$ cat src/rtl/reaction_round_controller.sv
// Round sequencer for the reaction-time game: pseudo-random pre-go delay,
// millisecond reaction scoring, false-start detection and score/run-count
// write-back to the register file.
module reaction_round_controller #(
    parameter int          MIN_DELAY = 1000,
    parameter int          FOUL_MS   = 500,
    parameter int          MAX_RUNS  = 7,
    parameter logic [15:0] LFSR_SEED = 16'hACE1
) (
    input  logic        Clock,
    input  logic        Reset,
    input  logic        Tick,
    input  logic        StartPulse,
    input  logic        HitPulse,
    output logic        GreenLed,
    output logic        RedLed,
    output logic        WriteEnable,
    output logic [2:0]  WriteAddress,
    output logic [12:0] WriteData,
    output logic [3:0]  RunCount,
    output logic [12:0] BestScore,
    output logic [11:0] DelayTarget,
    output logic [2:0]  State
);

    typedef enum logic [2:0] {
        IDLE     = 3'd0,
        WAIT     = 3'd1,
        GO       = 3'd2,
        WR_SCORE = 3'd3,
        WR_COUNT = 3'd4,
        FOUL     = 3'd5,
        FULL     = 3'd6
    } roundState_t;

    localparam int                FOUL_W       = $clog2(FOUL_MS + 1);
    localparam logic [FOUL_W-1:0] FOUL_LAST    = FOUL_W'(FOUL_MS - 1);
    localparam logic [12:0]       SCORE_MAX    = 13'h1FFF;
    localparam logic [11:0]       MIN_DELAY_12 = 12'(MIN_DELAY);
    localparam logic [3:0]        RUNS_FULL    = 4'(MAX_RUNS);

    roundState_t       state, stateNext;
    logic [15:0]       lfsr, lfsrNext;
    logic [11:0]       delayCnt, delayCntNext;
    logic [12:0]       scoreCnt, scoreCntNext;
    logic [FOUL_W-1:0] foulCnt, foulCntNext;
    logic [3:0]        runCountNext;
    logic [12:0]       bestScoreNext;
    logic [11:0]       delayTargetNext;
    logic              writeEnableNext;
    logic [2:0]        writeAddressNext;
    logic [12:0]       writeDataNext;
    logic              capture;
    logic [12:0]       capturedScore;

    // The state register doubles as the debug state output.
    assign State = state;

    // Next-state, counter and registered-output decode for the round sequence.
    // NOTE: every signal gets a default before the case so no path leaves one unassigned and infers a latch.
    always_comb begin
        stateNext        = state;
        lfsrNext         = {lfsr[14:0], lfsr[15] ^ lfsr[13] ^ lfsr[12] ^ lfsr[10]};
        delayCntNext     = delayCnt;
        scoreCntNext     = scoreCnt;
        foulCntNext      = foulCnt;
        runCountNext     = RunCount;
        bestScoreNext    = BestScore;
        delayTargetNext  = DelayTarget;
        writeEnableNext  = 1'b0;
        writeAddressNext = '0;
        writeDataNext    = '0;
        capture          = 1'b0;
        capturedScore    = scoreCnt;

        case (state)
            IDLE: begin
                // Start wins over a simultaneous hit; a lone hit is dropped.
                if (StartPulse) begin
                    delayTargetNext = MIN_DELAY_12 + {1'b0, lfsr[10:0]};
                    delayCntNext    = '0;
                    stateNext       = WAIT;
                end
            end
            WAIT: begin
                // A hit before go is a false start, even on the final tick.
                if (HitPulse) begin
                    foulCntNext = '0;
                    stateNext   = FOUL;
                end else if (Tick) begin
                    delayCntNext = delayCnt + 12'd1;
                    if (delayCnt + 12'd1 == DelayTarget) begin
                        scoreCntNext = '0;
                        stateNext    = GO;
                    end
                end
            end
            GO: begin
                // The hit captures the score as it stood before this cycle's tick.
                if (HitPulse) begin
                    capture = 1'b1;
                end else if (Tick) begin
                    if (scoreCnt == SCORE_MAX) begin
                        capture       = 1'b1;
                        capturedScore = SCORE_MAX;
                    end else begin
                        scoreCntNext = scoreCnt + 13'd1;
                    end
                end
                if (capture) begin
                    writeEnableNext  = 1'b1;
                    writeAddressNext = 3'(RunCount + 4'd1);
                    writeDataNext    = capturedScore;
                    stateNext        = WR_SCORE;
                end
            end
            WR_SCORE: begin
                // WriteData still holds the score being written this cycle.
                if (WriteData < BestScore) begin
                    bestScoreNext = WriteData;
                end
                runCountNext     = RunCount + 4'd1;
                writeEnableNext  = 1'b1;
                writeAddressNext = 3'd0;
                writeDataNext    = {9'd0, RunCount + 4'd1};
                stateNext        = WR_COUNT;
            end
            WR_COUNT: begin
                stateNext = (RunCount == RUNS_FULL) ? FULL : IDLE;
            end
            FOUL: begin
                if (Tick) begin
                    if (foulCnt == FOUL_LAST) begin
                        stateNext = IDLE;
                    end else begin
                        foulCntNext = foulCnt + FOUL_W'(1);
                    end
                end
            end
            FULL: begin
                stateNext = FULL;
            end
            default: begin
                stateNext = IDLE;
            end
        endcase
    end

    // State, counters and all outputs update together; reset overrides everything.
    // NOTE: sequential state uses non-blocking assignments so every register samples pre-edge values.
    always_ff @(posedge Clock) begin
        if (Reset) begin
            state        <= IDLE;
            lfsr         <= LFSR_SEED;
            delayCnt     <= '0;
            scoreCnt     <= '0;
            foulCnt      <= '0;
            RunCount     <= '0;
            BestScore    <= SCORE_MAX;
            DelayTarget  <= '0;
            WriteEnable  <= 1'b0;
            WriteAddress <= '0;
            WriteData    <= '0;
            GreenLed     <= 1'b0;
            RedLed       <= 1'b0;
        end else begin
            state        <= stateNext;
            lfsr         <= lfsrNext;
            delayCnt     <= delayCntNext;
            scoreCnt     <= scoreCntNext;
            foulCnt      <= foulCntNext;
            RunCount     <= runCountNext;
            BestScore    <= bestScoreNext;
            DelayTarget  <= delayTargetNext;
            WriteEnable  <= writeEnableNext;
            WriteAddress <= writeAddressNext;
            WriteData    <= writeDataNext;
            GreenLed     <= (stateNext == GO);
            RedLed       <= (stateNext == FOUL) || (stateNext == FULL);
        end
    end

endmodule

$ cat config.mk
export PLATFORM = ihp-sg13g2
export DESIGN_NAME = reaction_round_controller
export DESIGN_NICKNAME = d
export VERILOG_FILES = /design/src/rtl/reaction_round_controller.sv
export SDC_FILE = /design/constraint.sdc
export NUM_CORES = 1
export LEC_CHECK = 0
export ABC_AREA = 1
export BUFFER_PORTS_ARGS = -buffer_cell sg13g2_buf_4
export CORE_MARGIN = 20
export CORE_UTILIZATION = 55
export DETAILED_ROUTE_END_ITERATION = 10
export PLACE_DENSITY = 0.77
export SLEW_MARGIN = 40
export SYNTH_ARGS = -nofsm -noshare
export SYNTH_HDL_FRONTEND = slang
export SYNTH_SLANG_ARGS = --single-unit
export TNS_END_PERCENT = 5
$ cat constraint.sdc
create_clock -name Clock -period 2.5 [get_ports Clock]
set_input_delay 0.375 -clock Clock [delete_from_list [all_inputs] [get_ports Clock]]
set_output_delay 0.375 -clock Clock [all_outputs]
set_load 0.005 [all_outputs]
==> impl_metrics.yaml, run 1 <==
timing:
  rsz0062_at_grt: "false"
  period_share_pct: 88.4
  setup_violations: 0
  hold_violations: 0
  period_needed_ns: 2.21
  drv_fanout: 1
  relSlewSlack_pct: 89.8
  fmax_mhz: 452
  slew_violations: 0
  skew_ns: 0.00470
  worst_pin_slew_ns: 0.256
  finalSetupTns_ns: 0
setup_path:
  worstPathRequired_ns: 2.72
  worst_setup_path_end_kind: "register"
  start_kind: "register"
  crit_type: "reg2reg"
  crit_arrival_ns: 2.43
  critPathLaunch: "delayCnt[0]$_SDFFE_PP0P_"
  reg2reg_from: "delayCnt[0]$_SDFFE_PP0P_"
  cp_max_fo: 8
floorplanning:
  ioPinCount: 56
  core_mm2: 0.0162
  nWellTaps: 0
  initial_core_util_pct: 57.6
  die_h_um: 170
  dieArea_mm2: 0.0290
  row_count: 33
  die_w_um: 170
run:
  maxCapViolCount: 0
global_route:
  grt_pass1_wl_um: 25200
  grt_pass1_vias: 4166
  overflow: 0
  antenna_found_initial: 0
  track_usage_pct: 7.42
  grt_max_degree: 17
yosys:
  netlist_area_mm2: 0.00935
  synth_seq_cells: 101
  synth_cells: 607
  yosysUniqueCellTypes: 32
  yosysWarnings: 1
  avgSynthCellArea_um2: 15.4
  yosysSeqAreaShare_pct: 52.9
cts:
  path_clk_slew_ns: 0.04
  cts_root_buf: "buf_4"
  cts_buffers: 17
  htreeDepth: 4
  cts.sink_count: 101
  cts_tree: "built"
  clk_path_buf_depth: 2
  worstSkewPairLatency_ns: 0.34
  hold_buffers: 0
drt:
  wl_per_cell_um: 19.4
  wl_um: 15500
  drcViolationCount: 0
  via_count: 4231
  viasPerCell: 5.31
  dr.pass1.iters: 4
  drt_iter0_markers: 228
  antenna_left: 0
final_layout:
  area_growth_pct: 20.3
  diodes: 0
  nets: 793
  nFillCells: 815
  drive_above_1_share_pct: 16.6
power:
  powerDensity_mw_per_mm2: 293
  vdd_drop_max_v: 0.00419
  leakagePower_nw: 368
  total_power_mw: 3.30
min_path:
  hold_class: "in2reg"
  hp-start: "Reset"
placed_design:
  io_buffers: 55
  place_congestion: 0.498
  dpl.hpwl_um: 12300
outcome:
  violations: "fanout limit"
  status: "finished with violations"
layout by cell type (no fill, tap or decap):
cell / count
a22oi_1: 18
nand3_1: 26
nand2b_2: 1
o21ai_1: 33
xnor2_1: 10
nor2_1: 43
tiehi: 101
nor2_2: 21
nand2_2: 27
inv_4: 1
nand2b_1: 17
buf_2: 2
nor3_2: 2
nor4_1: 1
nand2_1: 92
a221oi_1: 1
xor2_1: 8
inv_2: 2
and3_1: 2
buf_4: 56
buf_1: 26
buf_8: 16
nor3_1: 20
a21oi_2: 1
dfrbpq_1: 101
nor2b_1: 10
nor2b_2: 3
and2_1: 4
nand4_1: 7
inv_1: 96
a21oi_1: 49
critical path: stages, from the launching register on:
cell and delay, ns:
dfrbpq_1 0.27, nand2_2 0.10, nor3_2 0.12, nand3_1 0.17, nor2_2 0.11, nand3_1 0.18, nor2_2 0.10, nand2_2 0.08
nand2_1 0.08, nand2b_2 0.06, nand2_2 0.04, nor2b_2 0.12, nand3_1 0.18, nand2_2 0.16, buf_2 0.18, nand2_1 0.08
nand2_1 0.05, nor2_1 0.03
routing by layer:
metal / GRT usage [%] / routed length (µm) / up-vias
Metal1: - / - / 2282
Metal2: 19.1 / 8260 / 1842
Metal3: 11.3 / 6670 / 105
Metal4: 0.254 / 561 / 2
Metal5: 0 / 2 / -
cell families after synthesis:
| group | synth area share [%] |
|---|---|
| XOR/XNOR | 2.79 |
| other | 0.0776 |
| AND/OR/NAND/NOR | 25.6 |
| AO/OA/AOI/OAI | 10.4 |
| flip-flops | 52.9 |
| buffers and inverters | 8.23 |
power breakdown:
part / switching (mW) / internal [mW]
Clock: 0.394 / 0.496
Sequential: 0.0278 / 2.20
Combinational: 0.107 / 0.0757
Total: 0.529 / 2.77
repair_timing:
action / in CTS / in global routing
setup buffers: 0 / 3
endpoints found under the setup margin: 0 / 8
resized for setup: 0 / 1
metrics by stage:
stage | hold slack, ns | setup slack [ns] | util, % | instance area [µm²] | std cells
final | 0.206 | 0.289 | 69.4 | 11300 | 797
after global routing | 0.185 | 0.0634 | 69.4 | 11300 | 797
after CTS | 0.196 | 0.192 | 69.2 | 11200 | 794
after detailed placement | 0.250 | 0.206 | 66.4 | 10800 | 766
after global placement | 0.250 | 0.385 | 66.4 | 10800 | 766
after floorplan | 0.246 | 0.747 | - | 10100 | 707
state kept, by name, indices dropped and copies added (netlist names):
signal	flops
BestScore	13
DelayTarget	12
GreenLed	1
RedLed	1
RunCount	4
State	3
WriteAddress	3
WriteData	13
WriteEnable	1
delayCnt	12
foulCnt	9
lfsr	16
scoreCnt	13
layout make-up:
cell class              instances  area (µm²)  share of cell area (%)
clock buffers                  17         392                    3.48
clock inverters                11        59.9                   0.532
repair buffers                 83        1010                    8.93
multi-input cells             396        3630                    32.2
tie cells                     101         733                    6.51
flip-flops and latches        101        4950                    44.0
inverters                      88         488                    4.34
Yosys cell counts (all sizes together):
cell type / n / area [µm²]
xnor2: 10 / 145
nand2: 119 / 962
a21oi: 50 / 459
nor2: 64 / 541
a221oi: 1 / 14.5
nor2b: 13 / 129
a22oi: 18 / 195
o21ai: 33 / 299
inv: 88 / 488
nand2b: 18 / 169
and2: 4 / 36.3
xor2: 8 / 116
nor4: 1 / 10.9
nand3: 26 / 236
nor3: 22 / 214
buf: 21 / 281
dfrbpq: 101 / 4950
tiehi: 1 / 7.26
and3: 2 / 25.4
nand4: 7 / 76.2
final timing paths:
check,end,depth (start not counted),slack (ns)
worst max-delay path,scoreCnt[2]$_SDFFE_PP0P_,17,0.29
worst min-delay path,RunCount[0]$_SDFFE_PP0P_,2,0.21
worst max register to register,scoreCnt[2]$_SDFFE_PP0P_,17,0.29
worst min register to register,lfsr[12]$_SDFF_PP0_,1,0.26
Note: power is estimated with default switching activity, not from simulation.
==> run 2: changes to the inputs <==
--- a/config.mk
+++ b/config.mk
@@ -10,6 +10,7 @@
 export CORE_MARGIN = 20
 export CORE_UTILIZATION = 55
 export DETAILED_ROUTE_END_ITERATION = 10
+export MAX_ROUTING_LAYER = Metal4
 export PLACE_DENSITY = 0.77
 export SLEW_MARGIN = 40
 export SYNTH_ARGS = -nofsm -noshare
==> constraint.sdc (replaced) <==
create_clock -name Clock -period 2.5 [get_ports Clock]
set_input_delay 0.625 -clock Clock [delete_from_list [all_inputs] [get_ports Clock]]
set_output_delay 0.625 -clock Clock [all_outputs]
set_load 0.005 [all_outputs]
==> run 2 against run 1 <==
Effect of this change:
- the run still ends with fanout limit unresolved
- largest power group unchanged
- critical path depth down 2
- highest routed layer is now Metal4
- worst hold slack better by 0.057 ns
- via count down 1.4%
==> impl_metrics.yaml, run 2 (synthesis results as in run 1) <==
floorplanning:
  row_count: 33
  dieArea_mm2: 0.0290
  die_h_um: 170
  nWellTaps: 0
  initial_core_util_pct: 57.6
  core_mm2: 0.0162
  ioPinCount: 56
  die_w_um: 170
timing:
  worst_pin_slew_ns: 0.255
  finalSetupTns_ns: 0
  holdWs_ns: 0.264
  rsz0062_at_grt: "false"
  drv_fanout: 1
  period_share_pct: 87.7
  relSlewSlack_pct: 89.8
  hold_violations: 0
  fmax_mhz: 456
  period_needed_ns: 2.19
  setup_violations: 0
  skew_ns: 0.00467
  slew_violations: 0
setup_path:
  reg2reg_from: "delayCnt[0]$_SDFFE_PP0P_"
  worst_setup_path_end_kind: "register"
  r2r-end: "scoreCnt[0]$_SDFFE_PP0P_"
  cp_max_fo: 8
  rr_worst_depth: 15
  start_kind: "register"
  reg2reg_setup_slack_ns: 0.31
  worstPathRequired_ns: 2.72
  crit_type: "reg2reg"
  crit_arrival_ns: 2.41
outcome:
  violations: "fanout limit"
  status: "finished with violations"
final_layout:
  diodes: 0
  nFillCells: 805
  largest_reg_flops: 16
  drive_above_1_share_pct: 16.4
  nets: 794
  area_growth_pct: 20.4
  final_cell_mix: "101 x dfrbpq_1, 101 x tiehi, 96 x inv_1"
  regMostFlops: "lfsr"
cts:
  worstSkewPairLatency_ns: 0.33
  cts_root_buf: "buf_4"
  cts_tree: "built"
  clk_path_buf_depth: 2
  cts_resized: 0
  cts_buffers: 17
  htreeDepth: 4
  cts.sink_count: 101
  path_clk_slew_ns: 0.04
drt:
  via_count: 4171
  top_layer_used: "Metal4"
  antenna_left: 0
  metal2_length_um: 8440
  dr.pass1.iters: 4
  viasPerCell: 5.23
  wl_metal4_um: 487
  wl_per_cell_um: 19.6
  drt_iter0_markers: 216
  wl_um: 15700
  drcViolationCount: 0
  wl_metal3_um: 6750
global_route:
  grt_max_degree: 17
  overflow: 0
  grt_pass1_vias: 4188
  track_usage_pct: 10.4
  grt_pass1_wl_um: 25400
  antenna_found_initial: 0
power:
  vdd_drop_max_v: 0.00490
  leakagePower_nw: 369
  total_power_mw: 3.31
  powerDensity_mw_per_mm2: 294
min_path:
  min_to: "lfsr[12]$_SDFF_PP0_"
  hp-start: "lfsr[11]$_SDFF_PP1_"
  holdPathStages: 1
  hold_class: "reg2reg"
placed_design:
  place_congestion: 0.614
  io_buffers: 55
  dpl.hpwl_um: 12300
run:
  maxCapViolCount: 0
-- run 2: per-layer routing --
metal,track usage (%),up-vias
Metal2,19.2,1799
Metal5,-,-
Metal3,11.6,85
Metal1,-,2287
Metal4,0.174,0
-- run 2: metrics by stage --
step | util (%) | instances | instance area [µm²] | worst slack, ns
6_report | 69.4 | 798 | 11300 | 0.307
2_1_floorplan | - | 707 | 10100 | 0.747
3_5_place_dp | 66.5 | 768 | 10800 | 0.256
5_1_grt | 69.4 | 798 | 11300 | 0.0871
4_1_cts | 69.3 | 796 | 11200 | 0.223
3_3_place_gp | 66.5 | 768 | 10800 | 0.390
-- run 2: final cells by class --
type,count,area (µm²),share of cell area [%]
repair buffers,84,1010,8.98
flip-flops and latches,101,4950,43.9
clock inverters,11,59.9,0.532
multi-input cells,396,3630,32.2
inverters,88,488,4.33
clock buffers,17,392,3.48
tie cells,101,733,6.51
-- run 2: how the worst max path moves through the flow --
stage | from | endpoint | slack (ns) | depth (start not counted)
finish | delayCnt[0]$_SDFFE_PP0P_ | scoreCnt[0]$_SDFFE_PP0P_ | 0.31 | 15
global route | delayCnt[0]$_SDFFE_PP0P_ | scoreCnt[1]$_SDFFE_PP0P_ | 0.09 | 15
CTS | delayCnt[0]$_SDFFE_PP0P_ | scoreCnt[2]$_SDFFE_PP0P_ | 0.22 | 15
detailed placement | delayCnt[0]$_SDFFE_PP0P_ | scoreCnt[0]$_SDFFE_PP0P_ | 0.26 | 15
global placement | delayCnt[0]$_SDFFE_PP0P_ | scoreCnt[0]$_SDFFE_PP0P_ | 0.39 | 15
floorplan | delayCnt[0]$_SDFFE_PP0P_ | scoreCnt[10]$_SDFFE_PP0P_ | 0.75 | 16
-- run 2: power by group --
part	internal, mW	total (mW)	switching (mW)
Sequential	2.20	2.23	0.0272
Clock	0.496	0.897	0.401
Combinational	0.0765	0.185	0.108
-- run 2: worst max-delay path, cell delays in order, from the launching register on --
cell and delay [ns]:
dfrbpq_1 0.27, nand2_2 0.10, nor3_2 0.12, nand3_1 0.18, nor2_2 0.11, nand3_1 0.18
nor2_2 0.09, nand2_2 0.08, xnor2_1 0.13, xnor2_1 0.13, nand3_1 0.17, nand2_2 0.13
buf_1 0.22, nand2_1 0.09, nand2_1 0.04, nor2_1 0.03
-- run 2: what timing repair did --
| item | 4_1_cts | 5_1_grt |
|---|---|---|
| setup endpoints to repair | 0 | 3 |
| hold buffers | 0 | 0 |
| setup buffers | 0 | 2 |
==> run 3: changes to the inputs <==
--- a/config.mk
+++ b/config.mk
@@ -7,7 +7,6 @@
 export LEC_CHECK = 0
 export ABC_AREA = 1
 export BUFFER_PORTS_ARGS = -buffer_cell sg13g2_buf_4
-export CORE_MARGIN = 20
 export CORE_UTILIZATION = 55
 export DETAILED_ROUTE_END_ITERATION = 10
 export MAX_ROUTING_LAYER = Metal4
==> run 3 against run 2 <==
Effect of this change:
- the flow still finishes with violations (fanout limit)
- routed wire length down 1.5%
- clock power is essentially flat
- critical endpoint unchanged
- die area shrank 5.8%
- register-to-register slack about the same
- via count shrank 0.12%
- largest power group unchanged
- clock-buffer cell count stayed put
- setup slack lost 0.014 ns
- global-route usage rose by 0.72 points
- flip-flop and latch count is the same
- cell count down 0.38%
==> impl_metrics.yaml, run 3 (synthesis results as in run 1) <==
timing:
  skew_ns: 0.0137
  relSlewSlack_pct: 90.2
  fmax_mhz: 453
  period_needed_ns: 2.21
  drv_fanout: 1
  setup_violations: 0
  slew_violations: 0
  hold_violations: 0
  worst_pin_slew_ns: 0.245
  period_share_pct: 88.3
  holdWs_ns: 0.265
setup_path:
  start_kind: "register"
  reg2reg_from: "delayCnt[0]$_SDFFE_PP0P_"
  worstPathRequired_ns: 2.72
  r2r-end: "scoreCnt[0]$_SDFFE_PP0P_"
  crit_arrival_ns: 2.43
  rr_worst_depth: 16
  crit_type: "reg2reg"
  worst_setup_path_end_kind: "register"
  cp_max_fo: 8
  reg2reg_setup_slack_ns: 0.29
final_layout:
  nets: 791
  area_growth_pct: 20.2
  utilization_pct: 67.3
  regMostFlops: "lfsr"
  final_cell_mix: "101 x dfrbpq_1, 101 x tiehi, 96 x inv_1"
  diodes: 0
  drive_above_1_share_pct: 16.5
  layoutNonFillerInstCount: 795
  largest_reg_flops: 16
min_path:
  hp-start: "lfsr[14]$_SDFF_PP0_"
  holdPathStages: 1
  min_to: "lfsr[15]$_SDFF_PP1_"
  hold_class: "reg2reg"
drt:
  wl_um: 15400
  drcViolationCount: 0
  via_count: 4166
  wl_per_cell_um: 19.4
  drt_iter0_markers: 163
  viasPerCell: 5.24
  antenna_left: 0
  dr.pass1.iters: 4
outcome:
  violations: "fanout limit"
  status: "finished with violations"
global_route:
  antenna_found_initial: 0
  grt_max_degree: 17
  overflow: 0
  grt_pass1_wl_um: 25700
  track_usage_pct: 11.1
  grt_pass1_vias: 4330
floorplanning:
  die_w_um: 165
  nWellTaps: 0
  row_count: 34
  ioPinCount: 56
  initial_core_util_pct: 55.9
  dieArea_mm2: 0.0274
  die_h_um: 165
  core_mm2: 0.0167
placed_design:
  io_buffers: 55
  place_congestion: 0.624
  dpl.hpwl_um: 12200
  dp.cells: 765
cts:
  cts_tree: "built"
  hold_buffers: 0
  clk_path_buf_depth: 2
  cts_buffers: 17
  path_clk_slew_ns: 0.04
  htreeDepth: 4
  worstSkewPairLatency_ns: 0.34
  cts.sink_count: 101
  cts_root_buf: "buf_4"
power:
  leakagePower_nw: 399
  vdd_drop_max_v: 0.00445
  powerDensity_mw_per_mm2: 294
run:
  maxCapViolCount: 0
-- run 3: cell count changes in the layout (fill, tap and decap cells not counted), sizes merged --
cell / previous run / this run
buf: 101 / 98
-- run 3: area by class of cell --
class	instances	area, µm²
fill	835	5470
sequential	101	4950
multi-input combinational	396	3630
timing repair buffer	81	994
tie	101	733
inverter	88	488
clock buffer	17	392
clock inverter	11	59.9
-- run 3: how the worst max path moves through the flow --
stage / from / endpoint / slack (ns) / cells past startpoint
after global placement: delayCnt[0]$_SDFFE_PP0P_ / scoreCnt[7]$_SDFFE_PP0P_ / 0.40 / 15
after CTS: delayCnt[0]$_SDFFE_PP0P_ / scoreCnt[0]$_SDFFE_PP0P_ / 0.23 / 17
final: delayCnt[0]$_SDFFE_PP0P_ / scoreCnt[0]$_SDFFE_PP0P_ / 0.29 / 16
after detailed placement: delayCnt[0]$_SDFFE_PP0P_ / scoreCnt[0]$_SDFFE_PP0P_ / 0.26 / 17
after global routing: delayCnt[0]$_SDFFE_PP0P_ / scoreCnt[0]$_SDFFE_PP0P_ / -0.0003 / 18
after floorplan: delayCnt[0]$_SDFFE_PP0P_ / scoreCnt[10]$_SDFFE_PP0P_ / 0.75 / 16
-- run 3: report_power, final --
part	total [mW]	internal [mW]	switching, mW
Combinational	0.185	0.0761	0.109
Clock	0.897	0.496	0.400
Sequential	2.23	2.20	0.0267
Total	3.31	2.77	0.536
-- run 3: layer usage --
| layer | track usage (%) | vias up | wire length (µm) |
|---|---|---|---|
| Metal1 | - | 2286 | - |
| Metal3 | 12.6 | 34 | 6740 |
| Metal5 | - | - | 0 |
| Metal2 | 20.4 | 1846 | 8580 |
| Metal4 | 0 | 0 | 119 |
-- run 3: stage by stage --
| step | power [mW] | setup WS, ns | TNS (ns) | instance area (µm²) |
|---|---|---|---|---|
| 5_1_grt | 3.42 | -0.000313 | -0.000313 | 11200 |
| 2_1_floorplan | 2.37 | 0.747 | 0 | 10100 |
| 4_1_cts | 3.33 | 0.225 | 0 | 11200 |
| 3_5_place_dp | 2.43 | 0.256 | 0 | 10800 |
| 6_report | 3.31 | 0.292 | 0 | 11200 |
| 3_3_place_gp | 2.43 | 0.395 | 0 | 10800 |
-- run 3: worst max-delay path, cell delays in order (launching register included) --
cell	delay (ns)
dfrbpq_1	0.28
nand2_2	0.10
nor3_2	0.12
nand3_1	0.18
nor2_2	0.11
nand3_1	0.18
nor2_2	0.09
nand2_2	0.08
xnor2_1	0.13
xnor2_1	0.14
nand3_1	0.11
buf_4	0.11
nand2_2	0.06
buf_1	0.22
nand2_1	0.10
nand2_1	0.05
nor2_1	0.04
-- run 3: repair_timing --
action,CTS,global route
setup buffers,0,2
setup endpoints to repair,0,10
gates resized for setup,0,0
